[config.mk]
export PLATFORM = asap7
export DESIGN_NAME = input_data_scheduler
export DESIGN_NICKNAME = d
export VERILOG_FILES = /design/src/rtl/elm_pkg.sv /design/src/rtl/input_index_counter.sv /design/src/rtl/input_data_scheduler.sv
export SDC_FILE = /design/constraint.sdc
export NUM_CORES = 1
export LEC_CHECK = 0
export ABC_AREA = 1
export BUFFER_PORTS_ARGS = -buffer_cell BUFx2_ASAP7_75t_R
export CORE_UTILIZATION = 56
export CORNER = TC
export DETAILED_ROUTE_END_ITERATION = 8
export GPL_ROUTABILITY_DRIVEN = 0
export PLACE_DENSITY = 0.82
export SYNTH_ARGS = -nofsm -noshare
export SYNTH_HDL_FRONTEND = slang
export SYNTH_SLANG_ARGS = --single-unit
[constraint.sdc]
# times in ps, capacitances in fF
create_clock -name clk -period 330 [get_ports clk]
set_clock_uncertainty 20 [all_clocks]
set_input_delay 49.5 -clock clk [delete_from_list [all_inputs] [get_ports clk]]
set_output_delay 49.5 -clock clk [all_outputs]
set_load 3 [all_outputs]
[src/rtl/elm_pkg.sv]
// Constants and state encoding shared by the ELM input path: memory wrapper, scheduler and hidden-layer MAC.
package elm_pkg;

   localparam int DEF_NUM_FEAT    = 16;
   localparam int DEF_NUM_HIDDEN  = 10;
   localparam int DEF_NUM_SAMPLES = 16;
   localparam int DEF_ADDR_W      = 8;
   localparam int DEF_FEAT_W      = $clog2(DEF_NUM_FEAT);
   localparam int DEF_NEUR_W      = $clog2(DEF_NUM_HIDDEN);
   localparam int DEF_SAMP_W      = $clog2(DEF_NUM_SAMPLES);

   typedef enum logic [1:0] {
      IDLE  = 2'd0,
      RUN   = 2'd1,
      DRAIN = 2'd2
   } state_e;

endpackage

[src/rtl/input_index_counter.sv]
// Nested feature/neuron index counter: feature is the inner loop, neuron advances when feature wraps.
// last_all_o flags the final (feature, neuron) pair of a sweep.
module input_index_counter #(
   parameter int NUM_FEAT   = 16,
   parameter int NUM_HIDDEN = 10,
   parameter int FEAT_W     = 4,
   parameter int NEUR_W     = 4
) (
   input  logic              clk,
   input  logic              rst,
   input  logic              clr_i,
   input  logic              en_i,
   output logic [FEAT_W-1:0] feat_o,
   output logic [NEUR_W-1:0] neur_o,
   output logic              last_feat_o,
   output logic              last_all_o
);

   logic [FEAT_W-1:0] feat_q, feat_d;
   logic [NEUR_W-1:0] neur_q, neur_d;

   assign feat_o      = feat_q;
   assign neur_o      = neur_q;
   assign last_feat_o = (feat_q == FEAT_W'(NUM_FEAT - 1));
   assign last_all_o  = last_feat_o && (neur_q == NEUR_W'(NUM_HIDDEN - 1));

   always_comb begin
      feat_d = feat_q;
      neur_d = neur_q;
      if (clr_i) begin
         feat_d = '0;
         neur_d = '0;
      end else if (en_i) begin
         if (last_feat_o) begin
            feat_d = '0;
            neur_d = last_all_o ? '0 : neur_q + 1'b1;
         end else begin
            feat_d = feat_q + 1'b1;
         end
      end
   end

   always_ff @(posedge clk or posedge rst) begin
      if (rst) begin
         feat_q <= '0;
         neur_q <= '0;
      end else begin
         feat_q <= feat_d;
         neur_q <= neur_d;
      end
   end

endmodule

[src/rtl/input_data_scheduler.sv]
// Sweeps the feature bits of one ROM sample once per hidden neuron onto a valid/ready stream.
// Output register loads whenever it is empty or being drained, so a full-rate sink sees one bit per cycle.
module input_data_scheduler
   import elm_pkg::*;
#(
   parameter int NUM_FEAT    = DEF_NUM_FEAT,
   parameter int NUM_HIDDEN  = DEF_NUM_HIDDEN,
   parameter int NUM_SAMPLES = DEF_NUM_SAMPLES,
   parameter int ADDR_W      = DEF_ADDR_W,
   parameter int FEAT_W      = DEF_FEAT_W,
   parameter int NEUR_W      = DEF_NEUR_W,
   parameter int SAMP_W      = DEF_SAMP_W
) (
   input  logic              clk,
   input  logic              rst,
   input  logic              start,
   input  logic              abort,
   input  logic [SAMP_W-1:0] sample_idx,
   output logic [ADDR_W-1:0] mem_addr,
   input  logic              mem_data,
   output logic              busy,
   output logic              done,
   output logic              err,
   output logic              out_valid,
   input  logic              out_ready,
   output logic              out_bit,
   output logic [FEAT_W-1:0] out_feat,
   output logic [NEUR_W-1:0] out_neuron,
   output logic              out_first,
   output logic              out_last_feat,
   output logic              out_last_all
);

   state_e            state_q, state_d;
   logic [ADDR_W-1:0] base_q, base_d;
   logic              vld_q, vld_d, bit_q, bit_d, done_q, done_d, err_q, err_d;
   logic [FEAT_W-1:0] ofeat_q, ofeat_d;
   logic [NEUR_W-1:0] oneur_q, oneur_d;
   logic              first_q, first_d, lfeat_q, lfeat_d, lall_q, lall_d;

   logic              ld, cnt_clr, cnt_en;
   logic [FEAT_W-1:0] feat;
   logic [NEUR_W-1:0] neur;
   logic              last_feat, last_all;

   input_index_counter #(
      .NUM_FEAT  (NUM_FEAT),
      .NUM_HIDDEN(NUM_HIDDEN),
      .FEAT_W    (FEAT_W),
      .NEUR_W    (NEUR_W)
   ) u_idx (
      .clk        (clk),
      .rst        (rst),
      .clr_i      (cnt_clr),
      .en_i       (cnt_en),
      .feat_o     (feat),
      .neur_o     (neur),
      .last_feat_o(last_feat),
      .last_all_o (last_all)
   );

   assign mem_addr      = base_q + ADDR_W'(feat);
   assign busy          = (state_q != IDLE);
   assign done          = done_q;
   assign err           = err_q;
   assign out_valid     = vld_q;
   assign out_bit       = bit_q;
   assign out_feat      = ofeat_q;
   assign out_neuron    = oneur_q;
   assign out_first     = first_q;
   assign out_last_feat = lfeat_q;
   assign out_last_all  = lall_q;

   assign ld = (state_q == RUN) && (!vld_q || out_ready);

   always_comb begin
      state_d = state_q;
      base_d  = base_q;
      vld_d   = vld_q;
      bit_d   = bit_q;
      ofeat_d = ofeat_q;
      oneur_d = oneur_q;
      first_d = first_q;
      lfeat_d = lfeat_q;
      lall_d  = lall_q;
      done_d  = 1'b0;
      err_d   = 1'b0;
      cnt_clr = 1'b0;
      cnt_en  = 1'b0;
      // abort outranks both a fresh start and an in-flight load
      if (abort) begin
         state_d = IDLE;
         vld_d   = 1'b0;
         cnt_clr = 1'b1;
      end else begin
         case (state_q)
            IDLE: begin
               if (start) begin
                  if (32'(sample_idx) < NUM_SAMPLES) begin
                     base_d  = ADDR_W'(32'(sample_idx) * NUM_FEAT);
                     cnt_clr = 1'b1;
                     state_d = RUN;
                  end else begin
                     err_d = 1'b1;
                  end
               end
            end
            RUN: begin
               if (ld) begin
                  cnt_en  = 1'b1;
                  vld_d   = 1'b1;
                  bit_d   = mem_data;
                  ofeat_d = feat;
                  oneur_d = neur;
                  first_d = (feat == '0);
                  lfeat_d = last_feat;
                  lall_d  = last_all;
                  if (last_all) state_d = DRAIN;
               end
            end
            DRAIN: begin
               if (vld_q && out_ready) begin
                  vld_d   = 1'b0;
                  done_d  = 1'b1;
                  state_d = IDLE;
               end
            end
            default: state_d = IDLE;
         endcase
      end
   end

   always_ff @(posedge clk or posedge rst) begin
      if (rst) begin
         state_q <= IDLE;
         base_q  <= '0;
         vld_q   <= 1'b0;
         bit_q   <= 1'b0;
         ofeat_q <= '0;
         oneur_q <= '0;
         first_q <= 1'b0;
         lfeat_q <= 1'b0;
         lall_q  <= 1'b0;
         done_q  <= 1'b0;
         err_q   <= 1'b0;
      end else begin
         state_q <= state_d;
         base_q  <= base_d;
         vld_q   <= vld_d;
         bit_q   <= bit_d;
         ofeat_q <= ofeat_d;
         oneur_q <= oneur_d;
         first_q <= first_d;
         lfeat_q <= lfeat_d;
         lall_q  <= lall_d;
         done_q  <= done_d;
         err_q   <= err_d;
      end
   end

endmodule

==> results.json, run 1 <==
{
  "fin_tns_setup_ps": 0,
  "grt_pass1_vias": 1518,
  "min_period_ps": 307,
  "start_util": 0.585,
  "cts-root-buf": "BUFx2",
  "antenna_cells": 0,
  "p_leak_uw": 0.0188,
  "cts_setup_buffers": 0,
  "timing.rr.start": "state_q[0]",
  "finalNetCount": 239,
  "die_x_um": 8.43,
  "synthSimpleGateAreaFrac": 0.249,
  "hold-path-endpoint": "base_q[6]",
  "yosysUniqueCellTypes": 29,
  "maxCapViolations": 0,
  "hold_path_class": "in2reg",
  "drc": 0,
  "grt_overflow_total": 0,
  "holdPathStages": 3,
  "max_freq_ghz": 3.25,
  "hold_violations": 0,
  "dr.pass1.iters": 3,
  "cp.required_ps": 346,
  "ys_seq_area_frac": 0.458,
  "synthCells": 164,
  "ant_nets": 0,
  "multi_input_area_um2": 9.96,
  "final_area_um2": 28.0,
  "slew_viol_final": 0,
  "cts.path.max_buffers": 2,
  "grt_max_degree": 29,
  "setup_viol": 0,
  "final_common_cell": "BUFx2",
  "final_cell_mix": "BUFx2 (39), INVx1 (32), DFFASRHQNx1 (28), TIEHIx1 (28), NOR2x1 (17)",
  "dp_hpwl_um": 307,
  "start_kind": "register",
  "wl_um": 378,
  "ys_ff_latch": 28,
  "n_fill_cell": 212,
  "rr_worst_depth": 6,
  "avgViaCountPerCell": 5.49,
  "wl_per_cell_um": 1.38,
  "drt_iter0_drc": 15,
  "cp.arrival_ps": 324,
  "route.vias.total": 1504,
  "r2r_slack_ps": 23,
  "cts_tree": "built",
  "tightest_slew_ps": 87.1,
  "fp.dieH_um": 8.43,
  "cts.sinks": 28,
  "status": "finished, final reports clean",
  "synth_warnings": 1,
  "preCtsSetupSlack_ps": 27.0,
  "dieArea_um2": 71.1,
  "crit_path_end_kind": "register",
  "htreeDepth": 1,
  "crit_fanout": 15,
  "post_dp_cell_area_um2": 27.4,
  "seqCellArea_um2": 10.6,
  "r2r_end": "u_idx.neur_o[2]",
  "p_per_area_nw_per_um2": 9750,
  "pin_count": 34,
  "relSlewSlack": 0.728,
  "hold_ws_ps": 0.873,
  "numCtsBuffers": 3,
  "syn-cell-area_um2": 23.2,
  "vdd_drop_max_uv": 3520,
  "layout_setup_ws_ps": 22.6,
  "synth_comb_area_leader": "simple AND/OR/NAND/NOR gates",
  "yosys.area_share.xor_xnor": 0.0208,
  "synthAdderAreaFrac": 0,
  "core_um2": 39.6,
  "grt_pass1_wl_um": 650,
  "fp-row-count": 23,
  "post-route-period-util": 0.932,
  "cp-startpoint": "state_q[0]",
  "drive_above_1_share": 0.311,
  "worstSetupPathType": "reg2reg",
  "synth.avg_cell_area_um2": 0.141,
  "grt_usage": 0.0715,
  "worstHoldStart": "sample_idx[2]",
  "area_delta_synth_final_pct": 20.7,
  "port_buffers": 32,
  "clock_latency_ps": 53,
  "synth-compound-area-share": 0.160,
  "cts.clk_slew.worst_paths_ps": 46,
  "rsz0062_at_grt": "false",
  "power_uw": 273
}
==> where the power goes <==
part / internal [uW] / total, uW / switching [uW]
Combinational: 47.2 / 119 / 71.6
Clock: 10.8 / 40.9 / 30.1
Sequential: 99.6 / 113 / 13.3
==> state kept, by name (all words and copies together), names as in the netlist <==
signal	flops
state_q	2
out_last_all	1
out_valid	1
out_bit	1
out_last_feat	1
out_neuron	4
u_idx.feat_o	4
done	1
u_idx.neur_o	4
base_q	4
out_first	1
out_feat	4
==> synth_stat cells, drive strengths merged <==
cell | n | area [um2]
INV | 35 | 1.60
DFFASRHQN | 28 | 10.6
NOR2 | 20 | 1.92
NAND2 | 18 | 1.81
AO21 | 16 | 1.47
OAI21 | 11 | 1.28
AND3 | 8 | 0.816
BUF | 6 | 0.904
AND2 | 4 | 0.350
AOI21 | 3 | 0.350
OA21 | 3 | 0.306
XOR2 | 3 | 0.481
NAND3 | 2 | 0.321
NOR3 | 2 | 0.452
AO22 | 1 | 0.146
AOI22 | 1 | 0.146
OR4 | 1 | 0.102
TIEHI | 1 | 0.0437
TIELO | 1 | 0.0437
==> metal layers <==
layer,GRT usage,routed length (um)
M4,0.0264,34
M7,0,0
M5,0.0183,13
M2,0.145,126
M3,0.158,204
M6,0,0
==> worst max path at each step <==
stage / to / slack [ps]
2_1_floorplan: u_idx.feat_o[1] / 67
3_3_place_gp: u_idx.neur_o[2] / 37
3_5_place_dp: u_idx.neur_o[2] / 27
4_1_cts: u_idx.neur_o[2] / 23
5_1_grt: u_idx.neur_o[2] / 8
6_report: u_idx.neur_o[2] / 23
==> worst max-delay path, stage by stage (launching register included) <==
cell and delay, ps:
DFFASRHQNx1 95, NOR3x2 41, NAND2x2 48, NOR2x1 33, NOR2x2 25, NAND2x1 14, NAND2x1 14
==> final cells by class <==
class / instances / area share
Inverter: 35 / 0.0574
Sequential cell: 28 / 0.380
Tie cell: 29 / 0.0454
Tap cell: 46 / 0.0480
Clock buffer: 3 / 0.00782
Clock inverter: 1 / 0.00261
Multi-Input combinational cell: 93 / 0.356
Timing Repair Buffer: 39 / 0.103
==> cell families after synthesis <==
group	count (synthesis)
AO/OA/AOI/OAI	35
XOR/XNOR	3
buffers and inverters	41
flip-flops	28
other	2
AND/OR/NAND/NOR	55
==> metrics by stage <==
step           std cells  utilization
2_1_floorplan        191            -
3_3_place_gp         266        0.692
3_5_place_dp         266        0.692
4_1_cts              271        0.701
5_1_grt              274        0.707
6_report             274        0.707
==> repair_timing <==
action                    in CTS  in global routing
resized for setup              0                  0
hold buffers                   1                  3
hold endpoints to repair       1                  3
No activity file was read; power rests on OpenSTA's default activity.
==> run 2: changes to the inputs <==
Settings changed: CORE_UTILIZATION 56 to 55, PLACE_DENSITY 0.82 to 0.81.
==> run 2 against run 1 <==
Net effect:
- clock-buffer cell count stayed put
- sequential share of layout area fell by 0.20 points
- clock power barely moved
- die area increased by 1.4%
- cell area increased by 0.52%
- fmax rose by 1.7%
- largest cell class unchanged
==> results.json, run 2 (same netlist as run 1, synthesis figures left out) <==
{
  "hold_violations": 0,
  "post-route-period-util": 0.916,
  "antenna_cells": 0,
  "dp_hpwl_um": 304,
  "drc": 0,
  "cts.sinks": 28,
  "relSlewSlack": 0.746,
  "pin_count": 34,
  "drt-m2-wl_um": 125,
  "cts_tree": "built",
  "crit_fanout": 14,
  "wl_per_cell_um": 1.34,
  "setup_viol": 0,
  "htreeDepth": 1,
  "status": "finished, final reports clean",
  "fin_tns_setup_ps": 0,
  "p_leak_uw": 0.0190,
  "start_util": 0.581,
  "crit_path_end_kind": "register",
  "avgViaCountPerCell": 5.33,
  "area_delta_synth_final_pct": 21.3,
  "p_per_area_nw_per_um2": 9730,
  "wl_um": 370,
  "seqCellArea_um2": 10.6,
  "multi_input_area_um2": 9.96,
  "rsz0062_at_grt": "false",
  "port_buffers": 32,
  "worstSetupPathType": "reg2reg",
  "dieArea_um2": 72.1,
  "drive_above_1_share": 0.317,
  "cts.clk_slew.worst_paths_ps": 47,
  "dr_wl_m4_um": 32,
  "maxCapViolations": 0,
  "core_um2": 39.9,
  "slew_viol_final": 0,
  "drt_iter0_drc": 50,
  "n_fill_cell": 209,
  "die_x_um": 8.49,
  "fp.dieH_um": 8.49,
  "vdd_drop_max_uv": 3570,
  "cp.required_ps": 348,
  "hold_path_class": "in2reg",
  "ant_nets": 0,
  "preCtsSetupSlack_ps": 28.6,
  "numCtsBuffers": 3,
  "clock_latency_ps": 52,
  "start_kind": "register",
  "grt_pass1_vias": 1480,
  "cts-root-buf": "BUFx2",
  "layout_setup_ws_ps": 27.7,
  "min_period_ps": 302,
  "cp.arrival_ps": 320,
  "grt_pass1_wl_um": 628,
  "dr.pass1.iters": 3,
  "final_cell_mix": "BUFx2 (41), INVx1 (32), DFFASRHQNx1 (28), TIEHIx1 (28), NOR2x1 (17)",
  "route.vias.total": 1470,
  "max_freq_ghz": 3.31,
  "fp-row-count": 23,
  "tightest_slew_ps": 81.4,
  "final_util": 0.704,
  "grt_max_degree": 29,
  "grt_overflow_total": 0,
  "grt_usage": 0.0695,
  "m3WireLength_um": 197,
  "cts.path.max_buffers": 2,
  "final_common_cell": "BUFx2",
  "finalNetCount": 241
}
run 2: report_power, final:
group | internal, uW | switching [uW]
Clock | 10.8 | 30.3
Sequential | 99.6 | 13.5
Combinational | 47.5 | 71.8
Total | 158 | 116
run 2: per-layer routing:
metal | up-vias | part of all wire | GRT usage
M1 | 601 | - | -
M2 | 785 | 0.34 | 0.132
M3 | 65 | 0.53 | 0.158
M4 | 19 | 0.086 | 0.0292
M5 | 0 | 0.041 | 0.0181
M6 | 0 | 0 | 0
M7 | - | 0 | 0
run 2: worst paths after layout:
path / startpoint / to / slack [ps] / depth (start not counted)
max in group asynchronous: rst / out_first / 245 / 4
min in group asynchronous: rst / base_q[7] / 16 / 4
worst max-delay path: state_q[1] / u_idx.neur_o[1] / 28 / 7
worst max register to register: state_q[1] / u_idx.neur_o[1] / 28 / 7
worst min-delay path: mem_data / out_bit / 2 / 3
worst min register to register: out_feat[3] / out_feat[3] / 37 / 1
run 2: final cells by class:
class                      count  share of cell area
timing repair buffer          41               0.108
multi-input combinational     93               0.354
sequential                    28               0.378
tie                           29              0.0451
clock buffer                   3             0.00778
clock inverter                 1             0.00259
inverter                      35              0.0571
tap                           46              0.0477
run 2: worst max-delay path, stage by stage (launching register included):
cell	delay, ps
DFFASRHQNx1	94
INVx4	20
NOR3x2	24
NAND2x2	33
BUFx3	40
AND2x2	31
OAI21x1	12
OAI21x1	9
run 2: per-stage QoR:
step / hold slack, ps / total power, uW / std cells / cell area [um2]
6_report: 2.14 / 274 / 276 / 28.1
2_1_floorplan: 32.5 / 208 / 191 / 24.3
3_5_place_dp: 39.1 / 235 / 266 / 27.4
4_1_cts: 0.0643 / 275 / 273 / 27.9
3_3_place_gp: 38.1 / 233 / 266 / 27.4
5_1_grt: 0.190 / 284 / 276 / 28.1
run 2: what timing repair did:
action	CTS	global route
resized for setup	0	0
hold buffers	3	3
endpoints found under the hold margin	3	7
setup buffers	0	0
==> run 3: changes to the inputs <==
Settings changed: MAX_ROUTING_LAYER set to M5.
==> run 3 against run 2 <==
Net effect:
- critical path type unchanged
- largest cell class unchanged
- critical endpoint is now u_idx.neur_o[3]
- global-route usage rose by 2.3 points
- routed wire length is 0.27% lower
- register-to-register slack hardly changed
- worst hold slack worse by 0.34 ps
==> results.json, run 3 (same netlist as run 1, synthesis figures left out) <==
{
  "cts-root-buf": "BUFx2",
  "grt_max_degree": 29,
  "cts_setup_buffers": 0,
  "max_freq_ghz": 3.31,
  "hold_buffers": 5,
  "drt_iter0_drc": 32,
  "slew_viol_final": 0,
  "vdd_drop_max_uv": 3550,
  "p_leak_uw": 0.0190,
  "cp.required_ps": 348,
  "cp.arrival_ps": 320,
  "crit_fanout": 14,
  "switchingPower_uw": 115,
  "grt_pass1_vias": 1515,
  "port_buffers": 32,
  "final_area_um2": 28.1,
  "grt_use_m4": 0.0220,
  "cts.clk_slew.worst_paths_ps": 48,
  "core_um2": 39.9,
  "final_common_cell": "BUFx2",
  "hold_violations": 0,
  "tightest_slew_ps": 84.8,
  "dr.pass1.iters": 3,
  "p_sw_frac": 0.422,
  "r2r_end": "u_idx.neur_o[3]",
  "ant_nets": 0,
  "cts_resized": 0,
  "start_kind": "register",
  "holdPathStages": 3,
  "multi_input_area_um2": 9.96,
  "fp-row-count": 23,
  "wl_per_cell_um": 1.34,
  "cts.path.max_buffers": 2,
  "rr_worst_depth": 7,
  "status": "finished, final reports clean",
  "final_util": 0.704,
  "crit_path_end_kind": "register",
  "area_delta_synth_final_pct": 21.3,
  "route.vias.total": 1445,
  "maxCapViolations": 0,
  "combPwrFrac": 0.436,
  "drive_above_1_share": 0.317,
  "grt_pass1_wl_um": 643,
  "p_seq_frac": 0.414,
  "htreeDepth": 1,
  "cts.sinks": 28,
  "fin_tns_setup_ps": 0,
  "relSlewSlack": 0.735,
  "post-route-period-util": 0.916,
  "dieArea_um2": 72.1,
  "m2_usage": 0.144,
  "dp_hpwl_um": 305,
  "antenna_cells": 0,
  "die_x_um": 8.49,
  "global_route.peak_usage_layer": "M3",
  "min_period_ps": 302,
  "p_per_area_nw_per_um2": 9720,
  "finalNetCount": 241,
  "final_cell_mix": "BUFx2 (41), INVx1 (32), DFFASRHQNx1 (28), TIEHIx1 (28), NOR2x1 (17)",
  "timing.rr.start": "state_q[1]",
  "avgViaCountPerCell": 5.24,
  "worstSetupPathType": "reg2reg",
  "numCtsBuffers": 3,
  "hold_ws_ps": 1.80,
  "pwr-share-clk": 0.150,
  "p_int_uw": 158,
  "worstHoldStart": "sample_idx[0]",
  "r2r_slack_ps": 28,
  "drc": 0,
  "grt_usage": 0.0926,
  "post_dp_cell_area_um2": 27.4,
  "use_m3": 0.157,
  "wl_um": 369,
  "cts_tree": "built",
  "endpoint": "u_idx.neur_o[3]",
  "n_fill_cell": 212,
  "seqCellArea_um2": 10.6,
  "pin_count": 34,
  "grt_overflow_total": 0,
  "cp-startpoint": "state_q[1]",
  "start_util": 0.581,
  "fp.dieH_um": 8.49,
  "clock_latency_ps": 52,
  "setup_viol": 0,
  "hold_path_class": "in2reg",
  "rsz0062_at_grt": "false"
}
-- run 3: worst min path at each step --
stage	slack, ps	to
finish	2	base_q[4]
global route	0.3	base_q[4]
CTS	0.7	out_bit
detailed placement	39	out_feat[3]
global placement	38	out_feat[3]
floorplan	33	done
-- run 3: power by group through the flow --
stage | Clock [uW] | Sequential (uW) | Combinational [uW]
2_1_floorplan | 0 | 113 | 95.1
3_3_place_gp | 0 | 116 | 117
3_5_place_dp | 0 | 116 | 119
4_1_cts | 42.4 | 113 | 120
5_1_grt | 44.5 | 114 | 125
6_report | 41.0 | 113 | 119
-- run 3: cell type report --
cell class	instances	area share
repair buffers	41	0.108
multi-input cells	93	0.354
tie cells	29	0.0451
inverters	35	0.0571
clock inverters	1	0.00259
clock buffers	3	0.00778
flip-flops and latches	28	0.378
well taps	46	0.0477
-- run 3: metrics by stage --
step	setup slack, ps	power, uW	cells
floorplan	66.7	208	191
global placement	36.4	233	266
detailed placement	27.1	235	266
CTS	27.0	276	275
global route	14.2	284	276
finish	27.7	273	276
-- run 3: worst max-delay path, stage by stage (launching register included) --
cell and delay [ps]:
DFFASRHQNx1 94, INVx4 20, NOR3x2 25, NAND2x2 33, BUFx3 40, AND2x2 31, OAI21x1 13, OAI21x1 9
-- run 3: metal layers --
layer	part of all wire	wire length, um	vias to the layer above
M4	0.073	27	20
M7	0	0	-
M3	0.53	194	67
M6	0	0	0
M1	-	-	601
M5	0.043	16	0
M2	0.35	130	757
